File: src/rtl/sprite_pkg.sv
// Shared constants and state encoding for the sprite reader and its pixel stream interface.
package sprite_pkg;

  localparam int ADDR_W = 15;
  localparam int DATA_W = 24;
  localparam int XY_W   = 5;

  localparam int                DEF_SPRITE_W        = 30;
  localparam int                DEF_SPRITE_H        = 29;
  localparam logic [DATA_W-1:0] DEF_TRANSPARENT_KEY = 24'hFF00FF;

  typedef enum logic [1:0] {
    IDLE,
    FETCH,
    DRAIN
  } state_t;

endpackage

File: src/rtl/sprite_reader_if.sv
// Ready/valid pixel stream: the reader is the master, the pixel consumer is the slave.
interface sprite_reader_if;
  import sprite_pkg::*;

  logic              out_valid;
  logic              out_ready;
  logic [DATA_W-1:0] out_pixel;
  logic              out_transparent;
  logic [XY_W-1:0]   out_x;
  logic [XY_W-1:0]   out_y;
  logic              out_last;

  modport master (
    output out_valid, out_pixel, out_transparent, out_x, out_y, out_last,
    input  out_ready
  );

  modport slave (
    input  out_valid, out_pixel, out_transparent, out_x, out_y, out_last,
    output out_ready
  );

endinterface

File: src/rtl/sprite_skid_fifo.sv
// Two-entry first-word-fall-through FIFO; an empty FIFO presents incoming data directly at its output.
module sprite_skid_fifo #(
  parameter int WIDTH = 24
) (
  input  logic             clk,
  input  logic             rst,
  input  logic             in_valid,
  input  logic [WIDTH-1:0] in_data,
  input  logic             out_ready,
  output logic             out_valid,
  output logic [WIDTH-1:0] out_data,
  output logic [1:0]       count
);

  logic [WIDTH-1:0] mem [2];
  logic             wr_ptr;
  logic             rd_ptr;
  logic             push;
  logic             pop;

  // A word arriving into an empty FIFO while the consumer is ready bypasses storage entirely.
  assign push      = in_valid && !((count == 2'd0) && out_ready);
  assign pop       = out_ready && (count != 2'd0);
  assign out_valid = (count != 2'd0) || in_valid;
  assign out_data  = (count != 2'd0) ? mem[rd_ptr] : in_data;

  always_ff @(posedge clk) begin
    if (rst) begin
      wr_ptr <= 1'b0;
      rd_ptr <= 1'b0;
      count  <= 2'd0;
    end else begin
      if (push) wr_ptr <= ~wr_ptr;
      if (pop)  rd_ptr <= ~rd_ptr;
      count <= count + 2'(push) - 2'(pop);
    end
  end

  // NOTE: storage has no reset; count and pointers alone decide which words are meaningful.
  always_ff @(posedge clk) begin
    if (push) mem[wr_ptr] <= in_data;
  end

endmodule

File: src/rtl/sprite_reader.sv
// Sprite walker: reads a SPRITE_W x SPRITE_H sprite from synchronous RAM and streams it as ready/valid pixels.
// Define SPRITE_READER_MIRROR_EN to honour the mirror input (horizontal flip); otherwise mirror is ignored.
module sprite_reader
  import sprite_pkg::*;
#(
  parameter int                SPRITE_W        = DEF_SPRITE_W,
  parameter int                SPRITE_H        = DEF_SPRITE_H,
  parameter logic [DATA_W-1:0] TRANSPARENT_KEY = DEF_TRANSPARENT_KEY
) (
  input  logic              Clk,
  input  logic              Reset,
  input  logic              start,
  input  logic [ADDR_W-1:0] base_addr,
  input  logic              mirror,
  output logic [ADDR_W-1:0] read_address,
  input  logic [DATA_W-1:0] data_In,
  sprite_reader_if.master   stream,
  output logic              busy,
  output logic              done
);

`ifdef SPRITE_READER_MIRROR_EN
  localparam bit MIRROR_EN = 1'b1;
`else
  localparam bit MIRROR_EN = 1'b0;
`endif

  localparam logic [XY_W-1:0] X_MAX = XY_W'(SPRITE_W - 1);
  localparam logic [XY_W-1:0] Y_MAX = XY_W'(SPRITE_H - 1);

  state_t            state_q, state_d;
  logic [XY_W-1:0]   rd_x, rd_y;
  logic [XY_W-1:0]   beat_x, beat_y;
  logic [ADDR_W-1:0] row_base;
  logic [ADDR_W-1:0] col;
  logic              mirror_q;
  logic              rd_stage1, rd_stage2;
  logic [1:0]        fifo_count;
  logic              fifo_valid;
  logic [DATA_W-1:0] fifo_data;
  logic [2:0]        pending;
  logic              accept, issue, last_issue;
  logic              xfer, last_beat;

  // Reads owed to the FIFO: stored words plus both RAM pipeline stages, less the word leaving now.
  assign pending   = 3'(fifo_count) + 3'(rd_stage1) + 3'(rd_stage2) - 3'(xfer);
  assign col       = (mirror_q && MIRROR_EN) ? ADDR_W'(X_MAX - rd_x) : ADDR_W'(rd_x);
  assign xfer      = fifo_valid && stream.out_ready;
  assign last_beat = (beat_x == X_MAX) && (beat_y == Y_MAX);
  assign busy      = (state_q != IDLE) || done;

  always_comb begin
    // NOTE: every signal of this block gets a default first so no path can infer a latch.
    state_d    = state_q;
    accept     = 1'b0;
    issue      = 1'b0;
    last_issue = 1'b0;
    unique case (state_q)
      IDLE: begin
        if (start) begin
          accept  = 1'b1;
          state_d = FETCH;
        end
      end
      FETCH: begin
        issue      = (pending < 3'd2);
        last_issue = issue && (rd_x == X_MAX) && (rd_y == Y_MAX);
        if (last_issue) state_d = DRAIN;
      end
      DRAIN: begin
        if (xfer && last_beat) state_d = IDLE;
      end
      default: state_d = IDLE;
    endcase
  end

  // NOTE: all state updates are non-blocking so every register samples pre-edge values.
  always_ff @(posedge Clk) begin
    if (Reset) begin
      state_q      <= IDLE;
      rd_x         <= '0;
      rd_y         <= '0;
      row_base     <= '0;
      mirror_q     <= 1'b0;
      read_address <= '0;
      rd_stage1    <= 1'b0;
      rd_stage2    <= 1'b0;
      beat_x       <= '0;
      beat_y       <= '0;
      done         <= 1'b0;
    end else begin
      state_q   <= state_d;
      rd_stage1 <= issue;
      rd_stage2 <= rd_stage1;
      done      <= xfer && last_beat;

      if (accept) begin
        row_base <= base_addr;
        mirror_q <= mirror;
        rd_x     <= '0;
        rd_y     <= '0;
      end else if (issue) begin
        read_address <= row_base + col;
        if (rd_x == X_MAX) begin
          rd_x     <= '0;
          rd_y     <= rd_y + XY_W'(1);
          row_base <= row_base + ADDR_W'(SPRITE_W);
        end else begin
          rd_x <= rd_x + XY_W'(1);
        end
      end

      // Screen-side position of the beat at the FIFO head, independent of mirroring.
      if (xfer) begin
        if (beat_x == X_MAX) begin
          beat_x <= '0;
          beat_y <= last_beat ? '0 : beat_y + XY_W'(1);
        end else begin
          beat_x <= beat_x + XY_W'(1);
        end
      end
    end
  end

  sprite_skid_fifo #(
    .WIDTH (DATA_W)
  ) u_fifo (
    .clk       (Clk),
    .rst       (Reset),
    .in_valid  (rd_stage2),
    .in_data   (data_In),
    .out_ready (stream.out_ready),
    .out_valid (fifo_valid),
    .out_data  (fifo_data),
    .count     (fifo_count)
  );

  assign stream.out_valid       = fifo_valid;
  assign stream.out_pixel       = fifo_valid ? fifo_data : '0;
  assign stream.out_transparent = fifo_valid && (fifo_data == TRANSPARENT_KEY);
  assign stream.out_x           = beat_x;
  assign stream.out_y           = beat_y;
  assign stream.out_last        = fifo_valid && last_beat;

endmodule

File: src/flat_wrapper.sv
// flat-port wrapper written by rule: the top's interface ports become plain ports
module sprite_reader_flat import sprite_pkg::*;
#(
  parameter int                SPRITE_W        = DEF_SPRITE_W,
  parameter int                SPRITE_H        = DEF_SPRITE_H,
  parameter logic [DATA_W-1:0] TRANSPARENT_KEY = DEF_TRANSPARENT_KEY
)
  (Clk, Reset, start, base_addr, mirror, read_address, data_In, busy, done, stream_out_valid, stream_out_pixel, stream_out_transparent, stream_out_x, stream_out_y, stream_out_last, stream_out_ready);
  sprite_reader_if stream_i ();
  input  logic Clk;
  input  logic Reset;
  input  logic start;
  input  logic [ADDR_W-1:0] base_addr;
  input  logic mirror;
  output logic [ADDR_W-1:0] read_address;
  input  logic [DATA_W-1:0] data_In;
  output logic busy;
  output logic done;
  output wire logic [$bits(stream_i.out_valid)-1:0] stream_out_valid;
  output wire logic [$bits(stream_i.out_pixel)-1:0] stream_out_pixel;
  output wire logic [$bits(stream_i.out_transparent)-1:0] stream_out_transparent;
  output wire logic [$bits(stream_i.out_x)-1:0] stream_out_x;
  output wire logic [$bits(stream_i.out_y)-1:0] stream_out_y;
  output wire logic [$bits(stream_i.out_last)-1:0] stream_out_last;
  input wire logic [$bits(stream_i.out_ready)-1:0] stream_out_ready;
  assign stream_out_valid = stream_i.out_valid;
  assign stream_out_pixel = stream_i.out_pixel;
  assign stream_out_transparent = stream_i.out_transparent;
  assign stream_out_x = stream_i.out_x;
  assign stream_out_y = stream_i.out_y;
  assign stream_out_last = stream_i.out_last;
  assign stream_i.out_ready = stream_out_ready;
  sprite_reader #(.SPRITE_W(SPRITE_W), .SPRITE_H(SPRITE_H), .TRANSPARENT_KEY(TRANSPARENT_KEY)) u_core (.Clk(Clk), .Reset(Reset), .start(start), .base_addr(base_addr), .mirror(mirror), .read_address(read_address), .data_In(data_In), .stream(stream_i), .busy(busy), .done(done));
endmodule
File: config.mk
export PLATFORM = asap7
export DESIGN_NAME = sprite_reader_flat
export DESIGN_NICKNAME = d
export VERILOG_FILES = /design/src/rtl/sprite_pkg.sv /design/src/rtl/sprite_reader_if.sv /design/src/rtl/sprite_skid_fifo.sv /design/src/rtl/sprite_reader.sv /design/src/flat_wrapper.sv
export SDC_FILE = /design/constraint.sdc
export NUM_CORES = 1
export LEC_CHECK = 0
export BUFFER_PORTS_ARGS = -buffer_cell BUFx2_ASAP7_75t_R
export CAP_MARGIN = 0
export CORE_ASPECT_RATIO = 1.25
export CORE_UTILIZATION = 45
export CORNER = TC
export CTS_BUF_LIST = BUFx2_ASAP7_75t_R BUFx4_ASAP7_75t_R BUFx8_ASAP7_75t_R
export DETAILED_ROUTE_END_ITERATION = 10
export PLACE_DENSITY = 0.69
export SLEW_MARGIN = 20
export SYNTH_ARGS = -nofsm -noshare
export SYNTH_HDL_FRONTEND = slang
export SYNTH_SLANG_ARGS = --single-unit
File: constraint.sdc
# times in ps, capacitances in fF
create_clock -name Clk -period 850 [get_ports Clk]
set_clock_uncertainty 15 [all_clocks]
set_input_delay 85 -clock Clk [delete_from_list [all_inputs] [get_ports Clk]]
set_output_delay 85 -clock Clk [all_outputs]
set_load 5 [all_outputs]
==> out/qor.yml, run 1 <==
syn_nets: 745
yosysTopAreaCellShare_pct: 36.28
num_antenna_cells: 0
crit_chain: "NAND2x1 -> OA211x2 -> OA211x2 -> AND5x1 -> AND5x1 -> AND5x2 -> BUFx2"
power.share.clock_pct: 19.5
intPower_mw: 0.2777
clkTransAtPathRegs_ps: 32
cpPeakStageDelay_ps: 137
yosys.area.top_type: "DFFHQNx1"
placementRows: 57
setup_tns_ps: 0
async_flop_share_pct: 0
initial_core_util_pct: 45.61
hold_violations: 0
postCtsSetupRepairBufs: 0
endpoint_kind: "output port"
power_density_nw_per_um2: 4211
syn2layout_area_growth_pct: 10.01
drt_wl_total_mm: 1.708
gp_congestion: 0.5659
timing.fmax_mhz: 1546
maxSlewHeadroom_pct: 26.30
netlist_instances: 698
dieHeight_um: 17.53
io_buffers: 96
min_path_type: "input port to register"
cpLargestDelayFamily: "simple AND/OR/NAND/NOR gates"
grt_use_total_pct: 8.314
grt_max_degree: 49
clock_path_buffers: 2
slowest_stage: "NAND2x1"
path_buf_inv: 1
cts_root_buf: "BUFx4"
vias_per_cell: 6.950
fin_crit_ps: 646.8
yosys_warnings: 1
holdBufCountCts: 0
synth_cell_types: 39
vias: 6137
clk_latency_ps: 68
die_x_um: 14.42
ys_ff_latch: 108
drcViolationCount: 0
power.switching_mw: 0.1244
finalCritPeriodShare_pct: 76.09
synth_most_common_cell: "DFFHQNx1"
pwr-share-seq_pct: 52.2
synth_common_cells: "DFFHQNx1 (108), NOR2x1 (83), AO21x1 (81)"
place_ws_ps: 280.1
synth_top_flop_cell: "DFFHQNx1"
status: "finished, final reports clean"
clock_sinks: 108
dr.first_iter.drc_count: 139
worst-path-max-fanout: 30
pin_count: 98
setup_viol: 0
synth_area_um2: 86.81
synth_seq_area_share_pct: 36.28
final_nets: 811
path_class: "register to output port"
core_area_um2: 190.3
drt_first_pass_iters: 4
leakagePower_nw: 82.31
drive_gt1_share_pct: 33.55
hpwl_mm: 1.268
worst_slew_pin_slew_ps: 235.8
netSwitchingFraction_pct: 30.93
crit_path_start_kind: "register"
fill_cells: 1033
avgSynthCellArea_um2: 0.1244
grt_pass1_wl_mm: 2.746
cts_buffers: 9
grt_setup_unrepaired: "false"
drv_slew: 0
p_comb_share_pct: 28.3
fin_ws_ps: 203.2
synthTopCellsByArea: "DFFHQNx1 (36%), NOR2x1 (8.4%), AO21x1 (8.2%)"
avgRoutedWirePerCell_um: 1.934
cts_tree: "done"
cp_data_arrival_time_ps: 547
drv_cap: 0
grt-ovfl-total: 0
postRouteAntennaNets: 0
ir_worst_vdd_mv: 1.187
die-area_um2: 252.8
grt_pass1_vias: 5887
cts_resized: 0
htreeDepth: 3
cp.required_ps: 750
[flip-flops by register name (all words and copies together), names as in the netlist, named ones only]
signal / count
u_core.done: 1
u_core.rd_stage1: 1
u_core.rd_stage2: 1
u_core.rd_x: 5
u_core.rd_y: 5
u_core.read_address: 15
u_core.row_base: 15
u_core.state_q: 2
u_core.stream.out_x: 5
u_core.stream.out_y: 5
u_core.u_fifo.count: 2
u_core.u_fifo.mem: 48
u_core.u_fifo.rd_ptr: 1
u_core.u_fifo.wr_ptr: 1
[per-layer routing]
layer	vias to the layer above	track usage (%)	wire, µm
M1	2491	-	-
M2	3275	17.78	658
M3	308	17.66	871
M4	63	1.804	112
M5	0	3.159	65
M6	0	0	0
M7	-	0	0
[cell usage in the layout (no fill, tap or decap), types with 11 or more instances in the layout]
cell / Yosys / final
OR2x2: 11 / 11
DFFHQNx1: 108 / 108
OA21x2: 21 / 21
AND3x1: 25 / 25
AND2x2: 44 / 44
AO21x1: 81 / 81
NAND2x1: 39 / 39
INVx1: 65 / 65
AND4x1: 17 / 17
BUFx2: 36 / 97
NOR2x1: 83 / 83
XNOR2x2: 19 / 19
OR3x1: 26 / 26
OA211x2: 29 / 29
AOI21x1: 11 / 11
[power by group through the flow]
stage	Combinational [mW]	Sequential, mW	Clock (mW)
after floorplan	0.101	0.213	0
after global placement	0.111	0.216	0
after detailed placement	0.114	0.217	0
after CTS	0.114	0.210	0.0798
after global routing	0.119	0.212	0.0850
final	0.114	0.210	0.0782
[kinds of logic (layout without fill, tap and decap cells)]
kind of cell	after synthesis	after routing	synth area share, %
buffers and inverters	115	186	8.213
xor gates and xnor gates	22	22	4.081
AOI/OAI and AO/OA	167	167	19.80
and+or+nand+nor	279	279	30.32
DFF	108	108	36.28
adders and majority gates	7	7	1.310
[per-stage QoR]
step | total power [mW] | std cells | cell area, µm² | hold WS [ps] | utilization (%)
floorplan | 0.3144 | 698 | 86.81 | 46.14 | -
global placement | 0.3273 | 862 | 93.17 | 48.45 | 48.95
detailed placement | 0.3305 | 867 | 93.90 | 49.96 | 49.34
CTS | 0.4043 | 883 | 95.50 | 18.29 | 50.18
global route | 0.4160 | 883 | 95.50 | 15.08 | 50.18
finish | 0.4021 | 883 | 95.50 | 21.35 | 50.18
[worst paths after layout]
path                                             start                endpoint  cells past startpoint  slack, ps
worst max-delay path            u_core.u_fifo.count[0]  stream_out_transparent                      7        203
worst min-delay path                      base_addr[4]      u_core.row_base[4]                      3         21
worst max register to register  u_core.u_fifo.count[0]  u_core.stream.out_y[3]                      7        400
worst min register to register        u_core.rd_stage1        u_core.rd_stage2                      1         49
[area by class of cell]
cell class	instances	area [µm²]	share of cell area (%)
timing repair buffer	104	7.990	8.366
clock buffer	11	1.166	1.221
clock inverter	5	0.4374	0.4580
tap	114	3.324	3.481
multi-input combinational	475	48.19	50.46
inverter	66	2.901	3.038
sequential	108	31.49	32.98
[worst reg2reg max path, delay by kind of cell, from the launching register on]
kind / cells / stage delay (ps)
buffers and inverters: 1 / 60
XOR/XNOR: 1 / 36
flip-flops: 1 / 108
AND/OR/NAND/NOR: 5 / 229
Note: power is estimated with default switching activity, not from simulation.
==> inputs of run 2 (changes only) <==
--- a/config.mk
+++ b/config.mk
@@ -5,6 +5,7 @@
 export SDC_FILE = /design/constraint.sdc
 export NUM_CORES = 1
 export LEC_CHECK = 0
+export ABC_AREA = 1
 export BUFFER_PORTS_ARGS = -buffer_cell BUFx2_ASAP7_75t_R
 export CAP_MARGIN = 0
 export CORE_ASPECT_RATIO = 1.25
==> constraint.sdc (replaced) <==
# times in ps, capacitances in fF
create_clock -name Clk -period 666 [get_ports Clk]
set_clock_uncertainty 15 [all_clocks]
set_input_delay 66.6 -clock Clk [delete_from_list [all_inputs] [get_ports Clk]]
set_output_delay 66.6 -clock Clk [all_outputs]
set_load 5 [all_outputs]
==> out/qor.yml, run 2 <==
drv_cap: 0  # unchanged
ys_ff_latch: 108  # unchanged
reg_top3: "u_core.u_fifo.mem x48, u_core.read_address x15, u_core.row_base x15"  # unchanged
finalCritPeriodShare_pct: 85.40
drt_first_pass_iters: 3  # was 4
fin_cells: 914  # was 883
fill_cells: 1028  # was 1,033
synth_seq_area_share_pct: 34.94  # was 36.28%
crit_path_start_kind: "register"  # unchanged
r2r-start: "u_core.u_fifo.count[0]"  # unchanged
hold_violations: 0  # unchanged
synth_area_um2: 90.13  # was 86.81 µm²
layout_commonest_cell: "DFFHQNx1"  # unchanged
grt_max_degree: 50  # was 49
place_inst: 896  # was 867
drt_wl_total_mm: 1.675  # was 1.708 mm
regMostFlops: "u_core.u_fifo.mem"  # unchanged
clock_sinks: 108  # unchanged
timing.fmax_mhz: 1758
hold_path_depth: 2  # was 3
synth_most_common_cell: "DFFHQNx1"  # unchanged
worst_slew_pin_slew_ps: 237.6  # was 235.8 ps
status: "finished, final reports clean"  # unchanged
placementRows: 58  # was 57
initial_core_util_pct: 45.75  # was 45.61%
power.switching_mw: 0.2414  # was 0.1244 mW
min_to: "u_core.u_fifo.mem[1][5]"  # was u_core.row_base[4]
largest_reg_flops: 48  # unchanged
cp_data_arrival_time_ps: 487  # was 547 ps
synthTopCellsByArea: "DFFHQNx1 (35%), NAND2x1 (9.6%), OA21x2 (7.1%)"  # was DFFHQNx1 (36%), NOR2x1 (8.4%), AO21x1 (8.2%)
cts_buffers: 9  # unchanged
holdBufCountCts: 1  # was 0
drv_slew: 0  # unchanged
use_m3_pct: 17.21  # was 17.66%
pwr-share-seq_pct: 43.5  # was 52.2%
power.share.clock_pct: 15.6  # was 19.5%
die_x_um: 14.66  # was 14.42 µm
dieHeight_um: 17.82  # was 17.53 µm
yosys_warnings: 1  # unchanged
ir_worst_vdd_mv: 1.628  # was 1.187 mV
cts_tree: "done"  # unchanged
gp_congestion: 0.5485  # was 0.5659
cp.required_ps: 584  # was 750 ps
grtUsagem4_pct: 2.377  # was 1.804%
syn_nets: 763  # was 745
grt_use_m2_pct: 16.50  # was 17.78%
p_comb_share_pct: 41.0  # was 28.3%
setup_tns_ps: 0  # unchanged
postCtsSetupRepairBufs: 0  # unchanged
cts_root_buf: "BUFx4"  # unchanged
postRouteAntennaNets: 0  # unchanged
vias_per_cell: 6.585  # was 6.950
total_power_mw: 0.6477  # was 0.4021 mW
grt_pass1_wl_mm: 2.725  # was 2.746 mm
vias: 6019  # was 6,137
netlist_instances: 716  # was 698
hpwl_mm: 1.240  # was 1.268 mm
yosys.area.top_type: "DFFHQNx1"  # unchanged
io_buffers: 96  # unchanged
netSwitchingFraction_pct: 37.27  # was 30.93%
avgSynthCellArea_um2: 0.1259  # was 0.1244 µm²
num_antenna_cells: 0  # unchanged
grt-ovfl-total: 0  # unchanged
clock_path_buffers: 2  # unchanged
leakagePower_nw: 84.85  # was 82.31 nW
setup_viol: 0  # unchanged
dr.first_iter.drc_count: 130  # was 139
syn2layout_area_growth_pct: 10.89  # was 10.01%
r2r-end: "u_core.stream.out_x[4]"  # was u_core.stream.out_y[3]
grt_pass1_vias: 5980  # was 5,887
ff2ff_path_depth: 10  # was 7
drcViolationCount: 0  # unchanged
critPathLaunch: "u_core.u_fifo.count[0]"  # unchanged
top_usage_layer: "M3"  # was M2
layout_common_cells: "DFFHQNx1 (108), NAND2x1 (99), BUFx2 (99), INVx1 (72), NOR2x1 (67)"  # was DFFHQNx1 (108), BUFx2 (97), NOR2x1 (83), AO21x1 (81), INVx1 (65)
grt_setup_unrepaired: "false"  # unchanged
r2r_setup_slack_ps: 217  # was 400 ps
grt_use_total_pct: 7.875  # was 8.314%
synth_cell_types: 35  # was 39
worst-path-max-fanout: 47  # was 30
pin_count: 98  # unchanged
synth_top_flop_cell: "DFFHQNx1"  # unchanged
async_flop_share_pct: 0  # unchanged
endpoint_kind: "output port"  # unchanged
fin_crit_ps: 568.7
core_area_um2: 197.0  # was 190.3 µm²
min_path_type: "input port to register"  # unchanged
intPower_mw: 0.4062  # was 0.2777 mW
final_nets: 840  # was 811
path_class: "register to output port"  # unchanged
clk_latency_ps: 69  # was 68 ps
synth_common_cells: "DFFHQNx1 (108), NAND2x1 (99), INVx1 (72)"  # was DFFHQNx1 (108), NOR2x1 (83), AO21x1 (81)
die-area_um2: 261.3  # was 252.8 µm²
clkTransAtPathRegs_ps: 32  # about the same
yosysTopAreaCellShare_pct: 34.94  # was 36.28%
drive_gt1_share_pct: 33.46  # was 33.55%
htreeDepth: 3  # unchanged
power_density_nw_per_um2: 6480  # was 4211 nW/µm²
avgRoutedWirePerCell_um: 1.833  # was 1.934 µm
hold_start: "data_In[5]"  # was base_addr[4]
maxSlewHeadroom_pct: 25.75  # was 26.30%
cts_resized: 0  # unchanged
-- run 2: cell count changes after synthesis, sizes merged, moves of 28 or more --
| cell | delta |
|---|---|
| NAND2 | +70 |
| AO21 | -50 |
| OA21 | +42 |
| OAI21 | +33 |
| AOI21 | +31 |
| OA211 | -28 |
-- run 2: per-layer routing --
metal / routed length [µm] / up-vias
M1: - / 2490
M5: 46 / 0
M2: 631 / 3241
M7: 0 / -
M4: 117 / 56
M6: 0 / 0
M3: 880 / 232
-- run 2: worst max path at each step --
stage                             end  slack, ps  cells past startpoint
6_report              stream_out_last         97                      6
5_1_grt               stream_out_last         65                      6
3_3_place_gp       u_core.row_base[2]        142                     12
4_1_cts               stream_out_last         84                      6
2_1_floorplan  stream_out_transparent        277                      9
3_5_place_dp          stream_out_last        161                      6
-- run 2: worst max-delay path, stage by stage (launching register included) --
cell and delay [ps]:
DFFHQNx1 80, NAND2x1 28, BUFx3 80, NOR2x2 68, INVx1 80, AND3x1 46
BUFx2 31
-- run 2: kinds of logic (layout without fill, tap and decap cells) --
family	count (synthesis)	count (layout)	share of synthesized area, %
flops	108	108	34.94
fa+ha+maj	3	3	0.6794
xor+xnor	28	28	4.982
simple gates	258	258	26.76
buf+inv	113	195	7.101
compound gates	206	206	25.54
-- run 2: power groups by stage --
| stage | registers, mW | clock network (mW) | logic, mW |
|---|---|---|---|
| 3_3_place_gp | 0.289 | 0 | 0.261 |
| 3_5_place_dp | 0.290 | 0 | 0.265 |
| 5_1_grt | 0.284 | 0.108 | 0.277 |
| 6_report | 0.282 | 0.101 | 0.265 |
| 2_1_floorplan | 0.286 | 0 | 0.230 |
| 4_1_cts | 0.282 | 0.102 | 0.266 |
-- run 2: final cells by class --
type	instances	area (µm²)	area share (%)
clock inverter	5	0.4374	0.4376
multi-input combinational	495	52.24	52.27
tap	116	3.383	3.384
clock buffer	11	1.166	1.167
sequential	108	31.49	31.51
timing repair buffer	105	7.932	7.936
inverter	74	3.295	3.297
-- run 2: per-stage QoR --
step / hold WS (ps) / utilization, % / worst slack [ps] / instance area, µm²
global route: 0.01479 / 50.73 / 65.48 / 99.95
floorplan: 36.38 / - / 277.3 / 90.13
CTS: 2.322 / 50.69 / 83.65 / 99.87
finish: 4.892 / 50.73 / 97.26 / 99.95
detailed placement: 39.02 / 49.84 / 161.0 / 98.20
global placement: 39.35 / 49.69 / 142.2 / 97.90
